$ cat src/rtl/uart_pkg.sv
// Shared UART definitions: receiver state encoding and the bit-period divider
// that both the transmit and receive sides derive from CLK_FREQ/BAUD.
package uart_pkg;

  typedef enum logic [2:0] {
    IDLE      = 3'd0,
    START     = 3'd1,
    DATA      = 3'd2,
    STOP      = 3'd3,
    WAIT_IDLE = 3'd4
  } uart_rx_state_t;

  function automatic int uart_div(input int clk_mhz, input int baud);
    return int'((longint'(clk_mhz) * 64'd1_000_000) / longint'(baud));
  endfunction

endpackage

$ cat src/rtl/uart_rx_sync2.sv
// Two-flop synchroniser for a single asynchronous input, with a selectable
// reset level so idle-high lines do not see a false edge out of reset.
module sync2 #(
  parameter logic RST_VAL = 1'b1
) (
  input  logic clk_i,
  input  logic rst_ni,
  input  logic d_i,
  output logic q_o
);

  logic [1:0] ff_q;

  always_ff @(posedge clk_i or negedge rst_ni) begin
    if (!rst_ni) ff_q <= {2{RST_VAL}};
    else         ff_q <= {ff_q[0], d_i};
  end

  assign q_o = ff_q[1];

endmodule

$ cat src/rtl/uart_rx.sv
// 8N1 UART receiver, LSB first, with a one-entry holding register,
// single-cycle framing-error pulse and sticky overrun flag.
module uart_rx
  import uart_pkg::*;
#(
  parameter int CLK_FREQ = 27,
  parameter int BAUD     = 115200
) (
  input  logic       clk,
  input  logic       rst,
  input  logic       rx,
  output logic [7:0] data_out,
  output logic       data_valid,
  input  logic       data_ready,
  output logic       frame_err,
  output logic       overrun,
  output logic [2:0] dbg_state
);

  localparam int DIV  = uart_div(CLK_FREQ, BAUD);
  localparam int HALF = DIV / 2;
  localparam int CW   = $clog2(DIV);

  if (DIV < 4) begin : g_bad_div
    $error("uart_rx: bit period DIV=%0d is below the minimum of 4", DIV);
  end

  localparam logic [CW-1:0] CNT_HALF = CW'(HALF - 1);
  localparam logic [CW-1:0] CNT_LAST = CW'(DIV - 1);

  localparam logic [2:0] S_IDLE      = IDLE;
  localparam logic [2:0] S_START     = START;
  localparam logic [2:0] S_DATA      = DATA;
  localparam logic [2:0] S_STOP      = STOP;
  localparam logic [2:0] S_WAIT_IDLE = WAIT_IDLE;

  logic          rxs;
  logic [2:0]    state_q, state_d;
  logic [CW-1:0] cnt_q, cnt_d;
  logic [2:0]    bit_idx_q, bit_idx_d;
  logic [7:0]    shreg_q, shreg_d;
  logic [7:0]    data_q, data_d;
  logic          valid_q, valid_d;
  logic          ferr_q, ferr_d;
  logic          ovr_q, ovr_d;
  logic          good_stop, bad_stop, hs;

  sync2 #(.RST_VAL(1'b1)) u_sync (
    .clk_i (clk),
    .rst_ni(rst),
    .d_i   (rx),
    .q_o   (rxs)
  );

  always_comb begin
    state_d   = state_q;
    cnt_d     = (cnt_q == CNT_LAST) ? '0 : cnt_q + 1'b1;
    bit_idx_d = bit_idx_q;
    shreg_d   = shreg_q;
    good_stop = 1'b0;
    bad_stop  = 1'b0;
    case (state_q)
      S_IDLE: begin
        if (!rxs) begin
          cnt_d   = '0;
          state_d = S_START;
        end
      end
      S_START: begin
        // Mid-start-bit recheck rejects line glitches shorter than half a bit.
        if (cnt_q == CNT_HALF) begin
          if (rxs) begin
            state_d = S_IDLE;
          end else begin
            cnt_d     = '0;
            bit_idx_d = 3'd0;
            state_d   = S_DATA;
          end
        end
      end
      S_DATA: begin
        if (cnt_q == CNT_LAST) begin
          shreg_d   = {rxs, shreg_q[7:1]};
          bit_idx_d = bit_idx_q + 3'd1;
          if (bit_idx_q == 3'd7) state_d = S_STOP;
        end
      end
      S_STOP: begin
        if (cnt_q == CNT_LAST) begin
          if (rxs) begin
            good_stop = 1'b1;
            state_d   = S_IDLE;
          end else begin
            bad_stop  = 1'b1;
            state_d   = S_WAIT_IDLE;
          end
        end
      end
      S_WAIT_IDLE: begin
        if (rxs) state_d = S_IDLE;
      end
      default: state_d = S_IDLE;
    endcase
  end

  // Holding register: a transfer happens only when data_valid & data_ready are
  // both high on a rising edge; data_out is stable while data_valid is high,
  // and a byte arriving while full is dropped unless that same edge transfers.
  always_comb begin
    hs      = valid_q & data_ready;
    data_d  = data_q;
    valid_d = valid_q;
    ferr_d  = bad_stop;
    ovr_d   = ovr_q;
    if (good_stop) begin
      if (!valid_q || hs) begin
        data_d  = shreg_q;
        valid_d = 1'b1;
        if (hs) ovr_d = 1'b0;
      end else begin
        ovr_d = 1'b1;
      end
    end else if (hs) begin
      valid_d = 1'b0;
      ovr_d   = 1'b0;
    end
  end

  always_ff @(posedge clk or negedge rst) begin
    if (!rst) begin
      state_q   <= S_IDLE;
      cnt_q     <= '0;
      bit_idx_q <= 3'd0;
      shreg_q   <= 8'h00;
      data_q    <= 8'h00;
      valid_q   <= 1'b0;
      ferr_q    <= 1'b0;
      ovr_q     <= 1'b0;
    end else begin
      state_q   <= state_d;
      cnt_q     <= cnt_d;
      bit_idx_q <= bit_idx_d;
      shreg_q   <= shreg_d;
      data_q    <= data_d;
      valid_q   <= valid_d;
      ferr_q    <= ferr_d;
      ovr_q     <= ovr_d;
    end
  end

  assign data_out   = data_q;
  assign data_valid = valid_q;
  assign frame_err  = ferr_q;
  assign overrun    = ovr_q;
  assign dbg_state  = state_q;

endmodule

$ cat config.mk
export PLATFORM = asap7
export DESIGN_NAME = uart_rx
export DESIGN_NICKNAME = d
export VERILOG_FILES = /design/src/rtl/uart_pkg.sv /design/src/rtl/uart_rx_sync2.sv /design/src/rtl/uart_rx.sv
export SDC_FILE = /design/constraint.sdc
export NUM_CORES = 1
export LEC_CHECK = 0
export BUFFER_PORTS_ARGS = -buffer_cell BUFx2_ASAP7_75t_R
export CORE_UTILIZATION = 59
export CORNER = BC
export DETAILED_ROUTE_END_ITERATION = 8
export PLACE_DENSITY = 0.92
export SYNTH_ARGS = -nofsm -noshare
export SYNTH_HDL_FRONTEND = slang
export SYNTH_SLANG_ARGS = --single-unit
$ cat constraint.sdc
# times in ps, capacitances in fF
create_clock -name clk -period 234 [get_ports clk]
set_input_delay 0 -clock clk [delete_from_list [all_inputs] [get_ports clk]]
set_output_delay 0 -clock clk [all_outputs]
set_load 2 [all_outputs]
==> out/qor.yml, run 1 <==
clock_network:
  ctsHoldBuffers: 13
  cts.clk_slew.worst_paths_ps: 22
  cts-buffers-inserted: 5
  clk_path_buf_depth: 2
  cts_tree: "built"
  clock_latency_ps: 37
  root_buffer: "BUFx2"
  h-tree-depth: 2
  cts_setup_buffers: 0
  clock_sinks: 35
  ctsResizeCount: 0
yosys:
  synthArstFlopShare_pct: 100
  yosysUniqueCellTypes: 29
  yosysWarnings: 1
  synth_top_area_share_pct: 50.1
  syn_avg_cell_area_um2: 0.152
  netlist_area_um2: 26.5
  synth.most_common_cell: "DFFASRHQNx1"
  synthFlopType: "DFFASRHQNx1"
  synthCells: 174
  seq_area_frac_synth_pct: 50.1
  synth_common_cells: "35 x DFFASRHQNx1, 22 x INVx1, 16 x NAND2x1, 15 x OA21x2, 12 x AND2x2"
  synth_seq_cells: 35
  yosys.area.top_type: "DFFASRHQNx1"
  yosys-top-cells-area: "DFFASRHQNx1 50%, OA21x2 5.8%, NAND2x1 5.3%"
placement:
  dp_hpwl_um: 308
  port_buffers: 17
  place.gp.congestion: 0.518
  placed_area_um2: 30.1
worst_setup_path:
  cp-startpoint: "dbg_state[0]"
  arrival_ps: 235
  worst-r2r-setup-slack_ps: 23
  cp-start-kind: "flop"
  r2r-end: "bit_idx_q[2]"
  worstSetupPathType: "flop to flop"
  rr_worst_depth: 5
  endpoint_kind: "flop"
  cp.required_ps: 258
  reg2reg_from: "dbg_state[0]"
  crit_fanout: 9
flow_run:
  maxCapViolCount: 0
routing:
  drc_errors: 0
  totalWireLength_um: 424
  m3_length_um: 213
  drtPass1Iterations: 3
  drtAntennaViolNets: 0
  routed_via_density: 5.96
  wl_m2_um: 153
  first_iter_violations: 43
  routedWlPerCell_um: 1.46
  wl_m4_um: 44
  via_count: 1733
power:
  total_power_mw: 0.292
  leakagePower_nw: 16.5
  power_density_nw_per_um2: 9160
  ir_worst_vdd_mv: 2.75
global_route:
  grt_busiest_layer: "M2"
  grt.overflow.total: 0
  track_usage_pct: 7.54
  grt_max_degree: 34
  use_m2_pct: 17.4
  m4_usage_pct: 2.70
  grtUsagem3_pct: 14.3
  grt_pass1_wl_um: 728
  grt_pass1_vias: 1628
floorplanning:
  fp.coreArea_um2: 43.0
  io_pins: 18
  placementRows: 24
  die_w_um: 8.70
  fp.dieH_um: 8.70
  dieArea_um2: 75.7
  initial_core_util_pct: 61.6
min_path:
  hold_path_end: "data_valid"
  hold_depth: 5
  hp-start: "data_ready"
  hp-class: "input port to flop"
sta:
  relSlewSlack_pct: 66.1
  slew_violations: 0
  skew_ps: 3.05
  max_freq_mhz: 4740
  period_share_pct: 90.3
  timing.hold.ws_ps: 5.06
  period_needed_ps: 211
  setup_viol: 0
  tns_ps: 0
  rsz0062_at_grt: "false"
  finalHoldViolCount: 0
  worst_pin_slew_ps: 108
outcome:
  run_status: "complete, no violations"
cells_and_area:
  fin_nets: 246
  antenna_cells: 0
  design_area_um2: 31.8
  fin_util_pct: 73.9
  area_growth_pct: 20.1
  drive_above_1_share_pct: 33.3
critical path, cell delays in order (launching register included):
cell	delay, ps
DFFASRHQNx1	69
NAND2x1	21
OR2x2	24
OR3x1	42
OR4x1	34
OAI21x1	6
layout make-up:
type                    instances  area, µm²
inverters                      27       1.36
repair buffers                 31       2.27
tie cells                      35       1.53
multi-input cells             107       11.2
clock buffers                   8      0.744
flip-flops and latches         35       13.3
fillers                       218       11.2
well taps                      48       1.40
worst max-delay path by stage:
stage / endpoint / slack [ps] / cells past startpoint
2_1_floorplan: data_out[0] / 46 / 5
3_3_place_gp: bit_idx_q[2] / 31 / 5
3_5_place_dp: bit_idx_q[2] / 29 / 5
4_1_cts: bit_idx_q[2] / 25 / 5
5_1_grt: bit_idx_q[2] / 20 / 5
6_report: bit_idx_q[2] / 23 / 5
per-stage QoR:
stage	setup slack [ps]	std cells
floorplan	46.5	208
finish	22.8	291
CTS	24.8	291
detailed placement	28.6	270
global route	19.6	291
global placement	31.3	270
layout by cell type (no fill, tap or decap), drive strengths merged, types with 6 or more instances in the layout:
master,synthesis,final
BUF,4,39
DFFASRHQN,35,35
TIEHI,1,35
INV,27,27
NAND2,16,16
OA21,15,15
AND2,12,12
AND3,12,12
AOI21,10,10
OR3,9,9
AO21,6,6
cells by family after synthesis:
group | Yosys count | share of synthesized area [%]
compound gates | 36 | 14.5
other cells | 1 | 0.165
flops | 35 | 50.1
buf+inv | 31 | 7.32
simple gates | 68 | 26.0
xor+xnor | 3 | 1.87
routing by layer:
metal / part of all wire (%) / vias up
M4: 10 / 13
M3: 50 / 103
M5: 2.8 / 0
M7: 0 / -
M2: 36 / 938
M1: - / 679
M6: 0 / 0
power breakdown:
part | switching, mW | internal, mW | leakage [nW]
sequential | 0.000870 | 0.133 | 3.64
combinational | 0.0127 | 0.00567 | 12.3
clock | 0.0715 | 0.0683 | 0.533
total | 0.0850 | 0.207 | 16.5
flip-flops by register name, summed over array words and instances (netlist names):
signal,count
dbg_state,3
frame_err,1
data_out,8
cnt_q,8
shreg_q,8
overrun,1
u_sync.ff_q,2
bit_idx_q,3
data_valid,1
Note: power is estimated with default switching activity, not from simulation.
==> run 2, diff against run 1 <==
- ABC_AREA: not set -> 1
- CORE_UTILIZATION: 59 -> 60
==> out/qor.yml, run 2 <==
yosys:
  yosysUniqueCellTypes: 28  # -3.4%
  synth.most_common_cell: "INVx1"
  yosys-top-cells-area: "DFFASRHQNx1 43%, NAND2x1 9.6%, NOR2x1 8.2%"
  yosys.area.top_type: "DFFASRHQNx1"
  netlist_area_um2: 31.1  # +17%
  seq_area_frac_synth_pct: 42.7  # -7.4 points
  synthFlopType: "DFFASRHQNx1"
  yosysWarnings: 1  # unchanged
  synth_seq_cells: 35  # unchanged
  synthArstFlopShare_pct: 100  # unchanged
  syn_avg_cell_area_um2: 0.138  # -9.3%
  synth_common_cells: "39 x INVx1, 35 x DFFASRHQNx1, 34 x NAND2x1, 29 x NOR2x1, 16 x AO21x1"
  synthCells: 225  # +29%
  synth_top_area_share_pct: 42.7  # -7.4 points
worst_setup_path:
  worstSetupPathType: "flop to flop"
  arrival_ps: 229  # -7 ps
  cp.required_ps: 261  # +3 ps
  endpoint_kind: "flop"
  crit_fanout: 16  # +7
  rr_worst_depth: 5  # unchanged
  cp-start-kind: "flop"
floorplanning:
  initial_core_util_pct: 62.1  # +0.54 points
  dieArea_um2: 84.6  # +12%
  die_w_um: 9.20  # +5.7%
  fp.coreArea_um2: 50.0  # +16%
  io_pins: 18  # unchanged
  fp.dieH_um: 9.20  # +5.7%
  placementRows: 26  # +8.3%
routing:
  drtPass1Iterations: 3  # unchanged
  totalWireLength_um: 456  # +7.5%
  drtAntennaViolNets: 0  # unchanged
  via_count: 1926  # +11%
  routedWlPerCell_um: 1.33  # -9.0%
  first_iter_violations: 24  # -44%
  drc_errors: 0  # unchanged
  routed_via_density: 5.60  # -6.0%
power:
  ir_worst_vdd_mv: 2.32  # -16%
  total_power_mw: 0.286  # -1.9%
  leakagePower_nw: 19.2  # +16%
  power_density_nw_per_um2: 7910  # -14%
clock_network:
  root_buffer: "BUFx2"
  cts-buffers-inserted: 5  # unchanged
  ctsResizeCount: 0  # unchanged
  cts_setup_buffers: 0  # unchanged
  h-tree-depth: 2  # unchanged
  cts_tree: "built"
  cts.clk_slew.worst_paths_ps: 27  # +5 ps
  clock_sinks: 35  # unchanged
  clock_latency_ps: 40  # +3 ps
  clk_path_buf_depth: 2  # unchanged
placement:
  placed_area_um2: 34.6  # +15%
  port_buffers: 17  # unchanged
  place_ws_ps: 38.2  # +9.63 ps
  dp_hpwl_um: 346  # +12%
  place.gp.congestion: 0.536  # +3.5%
global_route:
  track_usage_pct: 7.10  # -0.45 points
  grt_pass1_vias: 1860  # +14%
  grt_pass1_wl_um: 789  # +8.4%
  grt_max_degree: 34  # unchanged
  grt.overflow.total: 0  # unchanged
cells_and_area:
  drive_above_1_share_pct: 22.9  # -10 points
  fin_util_pct: 72.3  # -1.6 points
  area_growth_pct: 16.5
  final_common_cell: "INVx1"
  filler_cell_count: 259  # +19%
  antenna_cells: 0  # unchanged
  design_area_um2: 36.2  # +14%
  multiInputGateArea_um2: 15.0  # +34%
  mostFrequentLayoutCells: "39 x INVx1, 35 x DFFASRHQNx1, 35 x TIEHIx1, 35 x BUFx2, 34 x NAND2x1"
  fin_nets: 295  # +20%
  regArea_um2: 13.3  # unchanged
flow_run:
  maxCapViolCount: 0  # unchanged
sta:
  period_share_pct: 86.2  # -4.0 points
  max_freq_mhz: 4960  # +4.7%
  worst_slack_ps: 32.2  # +9.39 ps
  rsz0062_at_grt: "false"
  relSlewSlack_pct: 64.7  # -1.5 points
  skew_ps: 4.09  # +1.05 ps
  setup_viol: 0  # unchanged
  period_needed_ps: 202  # -9.39 ps
  slew_violations: 0  # unchanged
  finalHoldViolCount: 0  # unchanged
  tns_ps: 0  # unchanged
  worst_pin_slew_ps: 113  # +4.74 ps
min_path:
  hp-class: "input port to flop"
  hold_depth: 5  # unchanged
outcome:
  run_status: "complete, no violations"
-- run 2: path summary, 6_finish.rpt --
kind / startpoint / endpoint / slack [ps]
setup / recovery: dbg_state[2] / data_out[6] / 32
hold / removal: data_ready / data_valid / 4
setup reg to reg: dbg_state[2] / data_out[6] / 32
hold reg to reg: u_sync.ff_q[0] / u_sync.ff_q[1] / 32
max in group asynchronous: rst / bit_idx_q[0] / 177
min in group asynchronous: rst / u_sync.ff_q[1] / 10
-- run 2: repair_timing --
item,4_1_cts,5_1_grt
hold buffers,13,0
endpoints found under the hold margin,38,0
endpoints found under the setup margin,0,0
-- run 2: metrics by stage --
stage	hold slack [ps]	instances
3_5_place_dp	1.10	323
2_1_floorplan	-25.8	259
6_report	3.75	344
3_3_place_gp	1.06	323
4_1_cts	3.41	344
5_1_grt	2.10	344
-- run 2: cell type report --
type	instances	share of cell area, %
flip-flops and latches	35	36.7
clock inverters	3	0.645
repair buffers	31	6.29
multi-input cells	141	41.5
clock buffers	5	1.01
well taps	52	4.19
tie cells	35	4.23
inverters	42	5.44
-- run 2: power breakdown --
group / total [mW] / switching, mW / internal, mW
Sequential: 0.147 / 0.000361 / 0.147
Clock: 0.120 / 0.0832 / 0.0365
Combinational: 0.0191 / 0.0139 / 0.00521
Total: 0.286 / 0.0975 / 0.189
-- run 2: kinds of logic (layout without fill, tap and decap cells) --
group,after synthesis,in the layout,synth area share (%)
other,1,35,0.141
AND/OR/NAND/NOR,98,98,33.4
buffers and inverters,48,81,8.78
XOR/XNOR,3,3,1.55
AO/OA/AOI/OAI,40,40,13.4
flip-flops,35,35,42.7
-- run 2: per-layer routing --
layer / wire length [µm] / up-vias / GRT usage, %
M1: - / 783 / -
M2: 170 / 1046 / 15.9
M3: 232 / 87 / 14.3
M4: 42 / 10 / 2.04
M5: 10 / 0 / 2.38
M6: 0 / 0 / 0
M7: 0 / - / 0
-- run 2: worst max-delay path: stages, from the launching register on --
cell and delay [ps]:
DFFASRHQNx1 69, NAND3x1 35, NOR2x1 20, AND2x4 27, AO21x2 26, NAND2x2 7
==> run 3, diff against run 2 <==
- clock period: 234 -> 220 ps (I/O delays scaled with it)
==> out/qor.yml, run 3 (synthesis results as in run 2) <==
sta:
  setup_viol: 0  # unchanged
  relSlewSlack_pct: 63.8  # -0.92 points
  slew_violations: 0  # unchanged
  worst_slack_ps: 17.9  # -14.3 ps
  skew_ps: 3.31  # -0.780 ps
  finalHoldViolCount: 0  # unchanged
  rsz0062_at_grt: "false"
  period_share_pct: 91.9  # +5.6 points
  tns_ps: 0  # unchanged
  max_freq_mhz: 4950  # -0.17%
  worst_pin_slew_ps: 116  # +2.93 ps
  timing.hold.ws_ps: 0.841  # -2.91 ps
  period_needed_ps: 202  # +0.347 ps
clock_network:
  h-tree-depth: 2  # unchanged
  clk_path_buf_depth: 2  # unchanged
  cts_tree: "built"
  clock_sinks: 35  # unchanged
  cts.clk_slew.worst_paths_ps: 24  # -3 ps
  root_buffer: "BUFx2"
  clock_latency_ps: 38  # -2 ps
  cts-buffers-inserted: 5  # unchanged
cells_and_area:
  final_cells: 344  # unchanged
  antenna_cells: 0  # unchanged
  area_growth_pct: 17.3
  multiInputGateArea_um2: 15.0  # unchanged
  regArea_um2: 13.3  # unchanged
  mostFrequentLayoutCells: "39 x INVx1, 35 x DFFASRHQNx1, 35 x TIEHIx1"
  fin_nets: 295  # unchanged
  final_common_cell: "INVx1"
  filler_cell_count: 259  # unchanged
  drive_above_1_share_pct: 22.9  # unchanged
floorplanning:
  io_pins: 18  # unchanged
  initial_core_util_pct: 62.1  # unchanged
  fp.dieH_um: 9.20  # unchanged
  placementRows: 26  # unchanged
  fp.coreArea_um2: 50.0  # unchanged
  dieArea_um2: 84.6  # unchanged
  die_w_um: 9.20  # unchanged
global_route:
  track_usage_pct: 7.33  # +0.23 points
  grt_max_degree: 34  # unchanged
  grt.overflow.total: 0  # unchanged
  grt_pass1_vias: 1809  # -2.7%
  grt_pass1_wl_um: 801  # +1.5%
routing:
  wl_m2_um: 176  # +3.5%
  routed_via_density: 5.60  # about the same
  wl_m4_um: 47  # +12%
  first_iter_violations: 25  # +4.2%
  drc_errors: 0  # unchanged
  totalWireLength_um: 475  # +4.2%
  routedWlPerCell_um: 1.38  # +4.2%
  via_count: 1925  # -0.052%
  drtPass1Iterations: 2  # -1
  m3_length_um: 243  # +4.7%
  drtAntennaViolNets: 0  # unchanged
worst_setup_path:
  critPathBufInv: 0  # unchanged
  slowest_stage: "DFFASRHQNx1"
  arrival_ps: 228  # about the same
  crit_fanout: 16  # unchanged
  cp_top_family: "simple AND/OR/NAND/NOR gates"
  cp-start-kind: "flop"
  path_cells: "NAND3x1, NOR2x1, AND2x4, AO21x2, NAND2x2"
  endpoint_kind: "flop"
  max_stage_delay_ps: 69  # about the same
  cp.required_ps: 246  # -15 ps
  worstSetupPathType: "flop to flop"
min_path:
  hp-class: "input port to flop"
flow_run:
  maxCapViolCount: 0  # unchanged
placement:
  dp_hpwl_um: 356  # +2.8%
  port_buffers: 17  # unchanged
  place_ws_ps: 23.5  # -14.7 ps
  place.gp.congestion: 0.547  # +2.0%
  place_inst: 324  # +0.31%
power:
  total_power_mw: 0.343  # +20%
  power_density_nw_per_um2: 9410  # +19%
  ir_worst_vdd_mv: 4.34  # +87%
  leakagePower_nw: 19.5  # +1.4%
outcome:
  run_status: "complete, no violations"
## run 3: changes by cell type in the layout (fill, tap and decap cells not counted), sizes merged
| cell | delta |
|---|---|
| BUF | +2 |
| INV | -2 |
## run 3: layout make-up
cell class,instances,area share (%)
sequential,35,36.4
clock inverter,1,0.200
tie,35,4.20
multi-input combinational,141,41.2
clock buffer,7,2.12
inverter,42,5.40
tap,52,4.16
timing repair buffer,31,6.28
## run 3: routing by layer
layer / global-route usage (%) / up-vias / share of wire [%]
M1: - / 783 / -
M2: 16.2 / 1036 / 37
M3: 15.2 / 95 / 51
M4: 2.38 / 11 / 9.9
M5: 1.89 / 0 / 1.7
M6: 0 / 0 / 0
M7: 0 / - / 0
## run 3: stage by stage
| stage | util [%] | instance area [µm²] |
|---|---|---|
| 2_1_floorplan | - | 32.6 |
| 3_3_place_gp | 69.4 | 34.7 |
| 3_5_place_dp | 69.4 | 34.7 |
| 4_1_cts | 72.8 | 36.5 |
| 5_1_grt | 72.8 | 36.5 |
| 6_report | 72.8 | 36.5 |
## run 3: final timing paths
| path | startpoint | to | slack [ps] | cells after the start |
|---|---|---|---|---|
| max reg2reg | dbg_state[2] | data_out[7] | 18 | 5 |
| min | data_ready | overrun | 0.8 | 5 |
| min in group asynchronous | rst | u_sync.ff_q[1] | 12 | 6 |
| max in group asynchronous | rst | cnt_q[1] | 156 | 6 |
| max | dbg_state[2] | data_out[7] | 18 | 5 |
| min reg2reg | u_sync.ff_q[0] | u_sync.ff_q[1] | 32 | 1 |
## run 3: power by group
group          switching, mW  total [mW]  internal [mW]  leakage (nW)
logic                 0.0151      0.0206        0.00554          15.0
registers           0.000350       0.157          0.156          3.86
clock network         0.0818       0.166         0.0840         0.647
## run 3: worst register-to-register path, stage by stage, from the launching register on
cell	delay, ps
DFFASRHQNx1	69
NAND3x1	36
NOR2x1	20
AND2x4	27
AO21x2	31
NAND2x2	8
## run 3: repair_timing
item                      in CTS  in global routing
hold buffers                  12                  0
hold endpoints to repair      38                  0
setup buffers                  0                  0
gates resized for setup        0                  0
